[src/rtl/id_ex_stage.sv]
// -----------------------------------------------------------------------------
// id_ex_stage
//
// ID/EX pipeline register for a 5-stage RV32I pipeline, together with the
// operand-forwarding network and the load-use hazard detector.
//
// The stage registers the decoded instruction coming out of ID. In EX it
// resolves the registered rs1/rs2 values against the results currently held
// in the MEM and WB stages. From those resolved values it drives the ALU
// operands and the store data.
//
// Ports
//   clk, reset          rising-edge clock, asynchronous active-high reset
//   id_*                decoded instruction fields from ID
//   mem_reg_write/rd/result, wb_reg_write/rd/result
//                       producer information used for forwarding
//   flush               redirect from branch resolution; kills EX contents
//   ex_hold             downstream stall; freezes EX
//   stall_id            ID/IF must not advance this cycle
//   ex_*                execute-stage instruction, ALU operands, store data
// -----------------------------------------------------------------------------
module id_ex_stage #(
  parameter int                XLEN     = 32,
  parameter logic [XLEN-1:0]   RESET_PC = 32'h0
) (
  input  logic             clk,
  input  logic             reset,

  input  logic             id_valid,
  input  logic [XLEN-1:0]  id_pc,
  input  logic [4:0]       id_rs1,
  input  logic [4:0]       id_rs2,
  input  logic [4:0]       id_rd,
  input  logic             id_rs1_used,
  input  logic             id_rs2_used,
  input  logic [XLEN-1:0]  id_rs1_val,
  input  logic [XLEN-1:0]  id_rs2_val,
  input  logic [XLEN-1:0]  id_imm,
  input  logic [1:0]       id_a_sel,
  input  logic             id_b_sel,
  input  logic [3:0]       id_alu_f,
  input  logic             id_reg_write,
  input  logic             id_mem_read,
  input  logic             id_mem_write,

  input  logic             mem_reg_write,
  input  logic [4:0]       mem_rd,
  input  logic [XLEN-1:0]  mem_result,
  input  logic             wb_reg_write,
  input  logic [4:0]       wb_rd,
  input  logic [XLEN-1:0]  wb_result,

  input  logic             flush,
  input  logic             ex_hold,

  output logic             stall_id,
  output logic             ex_valid,
  output logic [XLEN-1:0]  ex_pc,
  output logic [4:0]       ex_rd,
  output logic             ex_reg_write,
  output logic             ex_mem_read,
  output logic             ex_mem_write,
  output logic [XLEN-1:0]  ex_alu_a,
  output logic [XLEN-1:0]  ex_alu_b,
  output logic [3:0]       ex_alu_f,
  output logic [XLEN-1:0]  ex_store_data
);

  // ALU A source encodings (2'd3 falls back to zero)
  localparam logic [1:0] A_SEL_RS1 = 2'd0;
  localparam logic [1:0] A_SEL_PC  = 2'd1;

  // ---------------------------------------------------------------------------
  // Pipeline registers
  // ---------------------------------------------------------------------------
  logic             ex_valid_r;
  logic [XLEN-1:0]  ex_pc_r;
  logic [4:0]       ex_rd_r;
  logic [4:0]       ex_rs1_r;
  logic [4:0]       ex_rs2_r;
  logic [XLEN-1:0]  rs1_val_r;
  logic [XLEN-1:0]  rs2_val_r;
  logic [XLEN-1:0]  imm_r;
  logic [1:0]       a_sel_r;
  logic             b_sel_r;
  logic [3:0]       alu_f_r;
  logic             reg_write_r;
  logic             mem_read_r;
  logic             mem_write_r;

  // Combinational intermediates
  logic [XLEN-1:0]  fwd_rs1_s;
  logic [XLEN-1:0]  fwd_rs2_s;
  logic             load_use_s;
  logic             stall_id_s;
  logic [XLEN-1:0]  alu_a_s;
  logic [XLEN-1:0]  alu_b_s;

  // ---------------------------------------------------------------------------
  // Resolve one source operand. x0 always reads as zero. Otherwise the MEM
  // stage is the younger producer, so it beats WB. The registered value is
  // used only when neither stage writes the register.
  // ---------------------------------------------------------------------------
  function automatic logic [XLEN-1:0] fwd_operand(
    input logic [4:0]      rs,
    input logic [XLEN-1:0] stored,
    input logic            mem_we,
    input logic [4:0]      mem_dst,
    input logic [XLEN-1:0] mem_val,
    input logic            wb_we,
    input logic [4:0]      wb_dst,
    input logic [XLEN-1:0] wb_val
  );
    logic [XLEN-1:0] res;
    if (rs == 5'd0) begin
      res = {XLEN{1'b0}};
    end else if (mem_we && (mem_dst == rs)) begin
      res = mem_val;
    end else if (wb_we && (wb_dst == rs)) begin
      res = wb_val;
    end else begin
      res = stored;
    end
    return res;
  endfunction

  // Forwarding network for both registered source operands
  always_comb begin
    fwd_rs1_s = fwd_operand(ex_rs1_r, rs1_val_r, mem_reg_write, mem_rd, mem_result,
                            wb_reg_write, wb_rd, wb_result);
    fwd_rs2_s = fwd_operand(ex_rs2_r, rs2_val_r, mem_reg_write, mem_rd, mem_result,
                            wb_reg_write, wb_rd, wb_result);
  end

  // Load-use detection. The ID instruction needs the load result before it exists.
  always_comb begin
    load_use_s = 1'b0;
    if (ex_valid_r && mem_read_r && (ex_rd_r != 5'd0) && id_valid) begin
      load_use_s = (id_rs1_used && (id_rs1 == ex_rd_r)) ||
                   (id_rs2_used && (id_rs2 == ex_rd_r));
    end else begin
      load_use_s = 1'b0;
    end
    // A redirect discards the ID instruction anyway, so it never needs to wait.
    stall_id_s = (load_use_s || ex_hold) && !flush;
  end

  // ALU operand selection from the registered selects
  always_comb begin
    alu_a_s = {XLEN{1'b0}};
    case (a_sel_r)
      A_SEL_RS1: alu_a_s = fwd_rs1_s;
      A_SEL_PC:  alu_a_s = ex_pc_r;
      default:   alu_a_s = {XLEN{1'b0}};
    endcase
    if (b_sel_r) begin
      alu_b_s = imm_r;
    end else begin
      alu_b_s = fwd_rs2_s;
    end
  end

  // ID/EX register update: reset > flush > hold > load-use bubble > capture
  always_ff @(posedge clk or posedge reset) begin
    if (reset) begin
      ex_valid_r  <= 1'b0;
      ex_pc_r     <= RESET_PC;
      ex_rd_r     <= 5'd0;
      ex_rs1_r    <= 5'd0;
      ex_rs2_r    <= 5'd0;
      rs1_val_r   <= {XLEN{1'b0}};
      rs2_val_r   <= {XLEN{1'b0}};
      imm_r       <= {XLEN{1'b0}};
      a_sel_r     <= 2'd0;
      b_sel_r     <= 1'b0;
      alu_f_r     <= 4'd0;
      reg_write_r <= 1'b0;
      mem_read_r  <= 1'b0;
      mem_write_r <= 1'b0;
    end else if (flush) begin
      ex_valid_r  <= 1'b0;
      reg_write_r <= 1'b0;
      mem_read_r  <= 1'b0;
      mem_write_r <= 1'b0;
    end else if (ex_hold) begin
      // Latch the forwarded operands while frozen. A producer can then retire
      // from WB during a long hold and the operand still stays current.
      rs1_val_r   <= fwd_rs1_s;
      rs2_val_r   <= fwd_rs2_s;
    end else if (load_use_s) begin
      ex_valid_r  <= 1'b0;
      reg_write_r <= 1'b0;
      mem_read_r  <= 1'b0;
      mem_write_r <= 1'b0;
    end else begin
      ex_valid_r  <= id_valid;
      ex_pc_r     <= id_pc;
      ex_rd_r     <= id_rd;
      ex_rs1_r    <= id_rs1;
      ex_rs2_r    <= id_rs2;
      rs1_val_r   <= id_rs1_val;
      rs2_val_r   <= id_rs2_val;
      imm_r       <= id_imm;
      a_sel_r     <= id_a_sel;
      b_sel_r     <= id_b_sel;
      alu_f_r     <= id_alu_f;
      reg_write_r <= id_reg_write && id_valid;
      mem_read_r  <= id_mem_read  && id_valid;
      mem_write_r <= id_mem_write && id_valid;
    end
  end

  // Output drive. Controls are also gated with valid so that a bubble can
  // never issue a write.
  always_comb begin
    stall_id      = stall_id_s;
    ex_valid      = ex_valid_r;
    ex_pc         = ex_pc_r;
    ex_rd         = ex_rd_r;
    ex_reg_write  = reg_write_r && ex_valid_r;
    ex_mem_read   = mem_read_r  && ex_valid_r;
    ex_mem_write  = mem_write_r && ex_valid_r;
    ex_alu_a      = alu_a_s;
    ex_alu_b      = alu_b_s;
    ex_alu_f      = alu_f_r;
    ex_store_data = fwd_rs2_s;
  end

endmodule

[config.mk]
export PLATFORM = asap7
export DESIGN_NAME = id_ex_stage
export DESIGN_NICKNAME = d
export VERILOG_FILES = /design/src/rtl/id_ex_stage.sv
export SDC_FILE = /design/constraint.sdc
export NUM_CORES = 1
export LEC_CHECK = 0
export BUFFER_PORTS_ARGS = -buffer_cell BUFx4_ASAP7_75t_R
export CAP_MARGIN = 0
export CORE_MARGIN = 1.5
export CORE_UTILIZATION = 58
export CORNER = TC
export CTS_BUF_LIST = BUFx2_ASAP7_75t_R BUFx4_ASAP7_75t_R BUFx8_ASAP7_75t_R
export CTS_CLUSTER_DIAMETER = 20
export CTS_CLUSTER_SIZE = 28
export DETAILED_ROUTE_END_ITERATION = 16
export HOLD_SLACK_MARGIN = 15.0
export PLACE_DENSITY = 0.95
export SLEW_MARGIN = 20
export SYNTH_ARGS = -nofsm -noshare
export SYNTH_HDL_FRONTEND = slang
export SYNTH_SLANG_ARGS = --single-unit
[constraint.sdc]
# times in ps, capacitances in fF
create_clock -name clk -period 1440 [get_ports clk]
set_input_delay 288 -clock clk [delete_from_list [all_inputs] [get_ports clk]]
set_output_delay 288 -clock clk [all_outputs]
set_load 1 [all_outputs]
# [Yosys cells after proc, flatten, opt, wreduce, memory -nomap -nowiden]
# Cells that the tools add are included.
[word_totals] ff_bits=154 output_inout_bits=142
[classes] mux=25 n_eq_ne=9 reduce_logical=24 n_bitwise=3
[ops] operator="32-bit two-way mux" n=11
[ops] operator="32-bit case mux with 2 select lines" n=1
[ops] operator="5-bit equality test" n=6
[ops] operator="1-bit logical AND" n=15
[ops] operator="1-bit two-way mux" n=13
[ops] operator="5-bit zero test" n=2
[ops] operator="5-bit nonzero test" n=1
[ops] operator="2-bit inequality test (second input constant)" n=2
[ops] operator="1-bit NOT" n=3
[ops] operator="3-bit AND reduction" n=1
[ops] operator="2-bit by 1-bit equality test with 1-bit output (second input constant)" n=1
[ops] operator="2-bit zero test" n=1
[ops] operator="1-bit logical OR" n=2
[ops] operator="2-bit AND reduction" n=1
[ops] operator="1-bit zero test" n=1

# [Depth between registers and ports, before layout]
# Gate-level depths: netlist of the first run.
[depth] ltp_word=7 depth_mapped=8

# [Least setup slack after synthesis of the first run]
# OpenSTA, ideal clock, no wires.
[synth_path] path_kind="input to output" start="input wb_rd[3]" end="output ex_alu_a[18]" path_slack_ps=651.6 n_path_buf=1 arrival_ps=500.4 path_stages=7 path_cell_list="XOR2x2 > AND4x2 > NAND2x1 > BUFx2 > AO221x1 > OA211x2 > AO21x1"
[synth_between] elab_chain_cells=6
[synth_lines] item="start: declaration" line_no="50" rtl="input logic [4:0] wb_rd,"
[synth_lines] item="5-bit equality test" line_no="119" rtl="end else if (wb_we && (wb_dst == rs)) begin"
[synth_lines] item="1-bit logical AND" line_no="119"
[synth_lines] item="32-bit two-way mux" line_no="119"
[synth_lines] item="32-bit two-way mux" line_no="117" rtl="end else if (mem_we && (mem_dst == rs)) begin"
[synth_lines] item="32-bit two-way mux" line_no="115" rtl="if (rs == 5'd0) begin"
[synth_lines] item="32-bit case mux with 2 select lines" line_no="151" rtl="case (a_sel_r)"
[synth_lines] item="end: declaration" line_no="63" rtl="output logic [XLEN-1:0] ex_alu_a,"
# Every way passes these cells.

# [Final worst setup path of the first run]
[layout_path] start="input wb_rd[3]" end="output ex_alu_a[16]"
# Same word-level chain as after synthesis.

==> out/qor.txt, run 1 <==
period utilization - 67.9%
pwr dens - 2150 mW/mm^2
WP data arrival - 689 ps
M2 usage - 29.4%
Post-CTS Setup Inserts - 0
TNS Setup - 0 ps
Max Cap Violations - 0
vias in the first global route - 12200
critical-path cell list - BUFx4 > XOR2x2 > AND4x2 > NAND2x1 > OA211x2 > AO21x1 > AO32x1 > BUFx4
First-pass DRT Iterations - 4
Lkg Pwr - 154 nW
Seq. cell area - 58.4 um^2
peak supply drop - 0.911 mV
outcome - complete, no violations
hold buffers post-CTS - 0
final instance area - 198 um^2
sequential-to-total area share from yosys stat - 38.4%
slowest stage cell on the critical path - NAND2x1
Die Y-Extent - 19.2 um
setup violators final - 0
fin cells - 1724
Largest delay share family, worst path - simple AND/OR/NAND/NOR gates
Max Freq - 1.02 GHz
CTS tree - built
Clock Sinks - 154
Die ar. - 369 um^2
initial drt markers - 537
GRT Resource Usage Total - 15.0%
Final ANT Viol Nets - 0
syn avg cell area - 0.132 um^2
total wire length - 4790 um
grt peak-use layer - M3
worst path bufs/invs - 2
routability cong. - 0.592
Yosys reg bits - 154
post_cts resized - 0
CP Launch Type - input port
first-pass GRT wire length - 6940 um
CORE AREA - 257 um^2
Fillers - 1208
synth-to-layout area growth - 30.1%
PortBufs - 377
Slew Viols, Final - 0
Placed Cells - 1688
Post-route DRC - 0
Ys Warns - 1
GRT overflow - 0
min Tclk post-route - 977 ps
HP Start - rs1_val_r[1]$_DFFE_PP0P_
Final #Nets - 1829
layout cell share with drive strength beyond 1 - 45.0%
maximum root-to-sink buffer count - 2
Multi-input gate area - 78.5 um^2
GRT M3 Usage - 29.9%
Layout Skew - 6.32 ps
WS Path Type - input port to output pin
Netlist cell types - 34
Synth Instances - 1150
pre-CTS setup slack - 476 ps
M4 usage - 8.00%
worst-path fanout max - 33
largest net degree at the start of global routing - 112
Worst-Skew Late Latency - 81 ps
most frequent cells in the layout - 378 x BUFx4, 154 x DFFASRHQNx1, 154 x TIEHIx1
CTS clk-pin slew, worst paths - 19 ps
slew margin rel. - 17.2%
starting density of the core - 59.2%
flop2flop setup slack - 940 ps
Least-Margin Pin Slew - 265 ps
Hold Vio Cnt, Final - 0
CTS buffer count - 17
Worst path max stage delay - 97 ps
Hold Path Class - register to register
Post-DP HPWL - 3650 um
reg-to-reg startpoint - ex_rd[4]$_DFFE_PP0P_
Avg WL per Cell - 2.78 um
Crit. End Element - output pin
Top cell by count, worst path - BUFx4
CTS root buf - BUFx4
Crit. Startpoint - wb_rd[3]
FP Rows - 59
Finished Core Util - 77.0%
IO Pins - 378
routed vias/inst - 7.85
cell area after synthesis - 152 um^2
depth of the CTS H-tree - 4
detailed-route via count - 13500
RSZ-0062 raised after global routing - false
die width - 19.2 um
number of diodes - 0
placed cell areas - 191 um^2
most common cell after layout, fill and taps aside - BUFx4
min setup slack post-route - 463 ps
Worst Path Required - 1152 ps
power breakdown:
group          internal (mW)  switching, mW
registers              0.130         0.0145
logic                  0.102         0.0716
clock network         0.0510         0.0555
state kept, by name, indices dropped and copies added, names as in the netlist:
signal	count
a_sel_r	2
b_sel_r	1
ex_alu_f	4
ex_pc	32
ex_rd	5
ex_rs1_r	5
ex_rs2_r	5
ex_valid	1
imm_r	32
mem_read_r	1
mem_write_r	1
reg_write_r	1
rs1_val_r	32
rs2_val_r	32
per-layer routing:
| metal | share of wire [%] | wire (um) | vias up |
|---|---|---|---|
| M5 | 7.8 | 374 | 2 |
| M4 | 17 | 826 | 290 |
| M3 | 47 | 2270 | 1403 |
| M7 | 0 | 0 | - |
| M2 | 27 | 1310 | 7130 |
| M6 | 0 | 0 | 0 |
| M1 | - | - | 4717 |
area by class of cell:
| class | count | area share [%] |
|---|---|---|
| clock buffers | 20 | 1.73 |
| clock inverters | 12 | 0.876 |
| inverters | 114 | 2.54 |
| multi-input cells | 765 | 39.7 |
| flip-flops and latches | 154 | 29.5 |
| well taps | 118 | 1.74 |
| tie cells | 154 | 3.40 |
| repair buffers | 387 | 20.6 |
final timing paths:
kind | depth (start not counted) | to
max in group asynchronous | 5 | rs2_val_r[6]$_DFFE_PP0P_
min in group asynchronous | 2 | ex_alu_f[1]$_DFFE_PP0P_
hold / removal | 1 | rs1_val_r[1]$_DFFE_PP0P_
hold reg to reg | 1 | rs1_val_r[1]$_DFFE_PP0P_
setup reg to reg | 6 | imm_r[2]$_DFFE_PP0P_
setup / recovery | 8 | ex_alu_a[16]
kinds of logic after synthesis:
logic type,Yosys count,synth area share [%]
compound gates,407,29.4
simple gates,331,19.3
xor+xnor,27,2.90
other cells,1,0.0287
flops,154,38.4
buf+inv,230,9.99
cell usage after synthesis:
cell         number  area share, %
XOR2x1            6           0.69
AO32x1            5           0.38
AOI21x1           7           0.54
AND2x2           11           0.63
OR2x2            46            2.6
AND3x1           84            4.8
BUFx3            18            1.0
BUFx4f            6           0.46
AO21x2            2           0.13
NAND2x1          94            5.4
AO22x1           17            1.5
OR4x1             1          0.067
XNOR2x2           1           0.11
OA211x2          88            6.7
XOR2x2           20            2.1
AND4x1            3           0.20
AND5x1            3           0.23
TIEHIx1           1          0.029
AND4x2            3           0.23
AOI22x1           5           0.48
OA21x2          125            8.4
NAND2x2           1          0.096
AND2x4            2           0.19
AO211x2           1           0.15
OAI21x1          20            1.5
BUFx6f           17            1.6
AO21x1           92            5.3
NOR2x1           39            2.2
BUFx2            75            3.6
AO221x1          42            4.0
INVx1           114            3.3
OA22x2            3           0.29
DFFASRHQNx1     154             38
OR3x1            44            2.5
metrics by stage:
step                      hold slack (ps)  total power, mW
after floorplan                      55.9            0.261
after global placement               58.0            0.316
after detailed placement             58.1            0.318
after CTS                            58.2            0.422
after global routing                 59.5            0.435
final                                59.1            0.425
worst register-to-register path, stage delays in order, from the launching register on:
cell         delay [ps]
DFFASRHQNx1          83
XOR2x2               46
AND5x1               42
AO22x1               30
AO211x2              87
BUFx6f               60
OA21x2              132
(Power assumes the default switching activity.)
==> run 2, diff against run 1 <==
--- a/config.mk
+++ b/config.mk
@@ -8,14 +8,14 @@
 export BUFFER_PORTS_ARGS = -buffer_cell BUFx4_ASAP7_75t_R
 export CAP_MARGIN = 0
 export CORE_MARGIN = 1.5
-export CORE_UTILIZATION = 58
+export CORE_UTILIZATION = 49
 export CORNER = TC
 export CTS_BUF_LIST = BUFx2_ASAP7_75t_R BUFx4_ASAP7_75t_R BUFx8_ASAP7_75t_R
 export CTS_CLUSTER_DIAMETER = 20
 export CTS_CLUSTER_SIZE = 28
 export DETAILED_ROUTE_END_ITERATION = 16
 export HOLD_SLACK_MARGIN = 15.0
-export PLACE_DENSITY = 0.95
+export PLACE_DENSITY = 0.87
 export SLEW_MARGIN = 20
 export SYNTH_ARGS = -nofsm -noshare
 export SYNTH_HDL_FRONTEND = slang
==> constraint.sdc (replaced) <==
# times in ps, capacitances in fF
create_clock -name clk -period 810 [get_ports clk]
set_input_delay 162 -clock clk [delete_from_list [all_inputs] [get_ports clk]]
set_output_delay 162 -clock clk [all_outputs]
set_load 1 [all_outputs]
==> run 2 against run 1 <==
Wire length grew 4.5%. First-iteration DRC count fell by 23%. Sequential share of layout area is 0.17 points higher. Cell area fell by 0.58%. Non-clock buffer count grew 1. Critical path depth stayed put. Critical endpoint unchanged.
==> out/qor.txt, run 2 (synthesis gave the netlist of run 1 again) <==
period utilization - 85.9%
Max Freq - 1.44 GHz
min setup slack post-route - 114 ps (-348 ps)
r2r worst-path depth - 7 (+1)
WP data arrival - 534 ps (-156 ps)
Least-Margin Pin Slew - 268 ps (+3.09 ps)
Clock Sinks - 154 (unchanged)
Hold Vio Cnt, Final - 0 (unchanged)
slowest stage cell on the critical path - NAND2x1
placed cell areas - 192 um^2 (+0.35%)
slew margin rel. - 16.2% (-0.96 points)
HP Start - rs1_val_r[29]$_DFFE_PP0P_
hold path depth - 1 (unchanged)
Worst Path Required - 648 ps (-504 ps)
Max Cap Violations - 0 (unchanged)
most frequent cells in the layout - 378 x BUFx4, 154 x DFFASRHQNx1, 154 x TIEHIx1
Final ANT Viol Nets - 0 (unchanged)
TNS Setup - 0 ps (unchanged)
GRT Resource Usage Total - 13.8% (-1.2 points)
depth of the CTS H-tree - 4 (unchanged)
post_cts resized - 0 (unchanged)
Layout Skew - 6.35 ps (+0.0284 ps)
first-pass GRT wire length - 7300 um (+5.2%)
flop2flop setup slack - 352 ps (-588 ps)
initial drt markers - 411 (-23%)
maximum root-to-sink buffer count - 2 (unchanged)
Lkg Pwr - 153 nW (-1.1%)
Power, Total - 0.737 mW (+74%)
PortBufs - 377 (unchanged)
detailed-route via count - 13600 (+0.58%)
CTS clk-pin slew, worst paths - 22 ps (+3 ps)
First-pass DRT Iterations - 4 (unchanged)
WS Path Type - input port to output pin
CTS tree - built
worst-path fanout max - 32 (-3.0%)
fin cells - 1735 (+0.64%)
Placed Cells - 1701 (+0.77%)
synth-to-layout area growth - 29.3%
Hold Path Class - register to register
outcome - complete, no violations
number of diodes - 0 (unchanged)
Top cell by count, worst path - BUFx4
Slew Viols, Final - 0 (unchanged)
RSZ-0062 raised after global routing - false
routability cong. - 0.616 (+4.0%)
Avg WL per Cell - 2.88 um (+3.8%)
layout cell share with drive strength beyond 1 - 45.1% (about the same)
Die ar. - 425 um^2 (+15%)
largest net degree at the start of global routing - 130 (+16%)
most common cell after layout, fill and taps aside - BUFx4
IO Pins - 378 (unchanged)
Worst-Skew Late Latency - 82 ps (about the same)
Final #Nets - 1830 (+0.055%)
Worst path max stage delay - 78 ps (-19 ps)
vias in the first global route - 12400 (+1.1%)
pwr dens - 3750 mW/mm^2 (+75%)
CP Launch Type - input port
hold buffers post-CTS - 0 (unchanged)
routed vias/inst - 7.85 (about the same)
Post-DP HPWL - 3820 um (+4.6%)
final instance area - 197 um^2 (-0.58%)
Post-CTS Setup Inserts - 0 (unchanged)
hold path endpoint - rs1_val_r[29]$_DFFE_PP0P_
Die Y-Extent - 20.6 um (+7.4%)
reg-to-reg startpoint - ex_rd[4]$_DFFE_PP0P_
min Tclk post-route - 696 ps
WHS - 58.0 ps (-1.04 ps)
Finished Core Util - 64.7% (-12 points)
pre-CTS setup slack - 123 ps (-353 ps)
CORE AREA - 304 um^2 (+18%)
setup violators final - 0 (unchanged)
CTS root buf - BUFx4
Crit. End Element - output pin
critical-path cell list - BUFx4 > XOR2x2 > AND2x2 > NAND2x1 > OA211x2 > AO21x1 > AO32x1 > BUFx4
r2r endpoint - rs2_val_r[3]$_DFFE_PP0P_
peak supply drop - 1.40 mV (+54%)
die width - 20.6 um (+7.4%)
CTS buffer count - 17 (unchanged)
FP Rows - 64 (+8.5%)
total wire length - 5000 um (+4.5%)
GRT overflow - 0 (unchanged)
starting density of the core - 50.0% (-9.1 points)
Post-route DRC - 0 (unchanged)
## run 2: cell count changes in the layout (fill, tap and decap cells not counted), sizes merged
| cell | delta |
|---|---|
| CKINVDC | -2 |
| BUF | +1 |
| INV | +2 |
## run 2: critical path, delay by kind of cell
| family | cells | cell delay, ps |
|---|---|---|
| simple gates | 2 | 130 |
| compound gates | 3 | 121 |
| xor+xnor | 1 | 61 |
| buf+inv | 2 | 52 |
## run 2: final cells by class
cell class | count | area (um^2)
clock buffer | 20 | 3.32
clock inverter | 12 | 0.889
fill | 1550 | 107
inverter | 114 | 5.03
multi-input combinational | 765 | 78.5
sequential | 154 | 58.4
tap | 128 | 3.73
tie | 154 | 6.74
timing repair buffer | 388 | 40.2
## run 2: per-layer routing
| metal | track usage [%] | wire (um) | share of wire (%) |
|---|---|---|---|
| M2 | 27.2 | 1470 | 29 |
| M3 | 26.9 | 2360 | 47 |
| M4 | 7.11 | 797 | 16 |
| M5 | 6.56 | 372 | 7.4 |
| M6 | 0 | 0 | 0 |
| M7 | 0 | 0 | 0 |
## run 2: worst max path at each step
stage | startpoint | endpoint | cells after the start
4_1_cts | wb_rd[0] | ex_alu_a[16] | 8
3_3_place_gp | wb_rd[0] | ex_alu_a[16] | 8
3_5_place_dp | wb_rd[0] | ex_alu_a[16] | 8
2_1_floorplan | reset | a_sel_r[0]$_DFFE_PP0P_ | 1
5_1_grt | wb_rd[0] | ex_alu_a[16] | 8
6_report | wb_rd[0] | ex_alu_a[16] | 8
## run 2: power breakdown
part           internal, mW  switching, mW
combinational         0.180          0.128
sequential            0.232         0.0252
clock                0.0835         0.0882
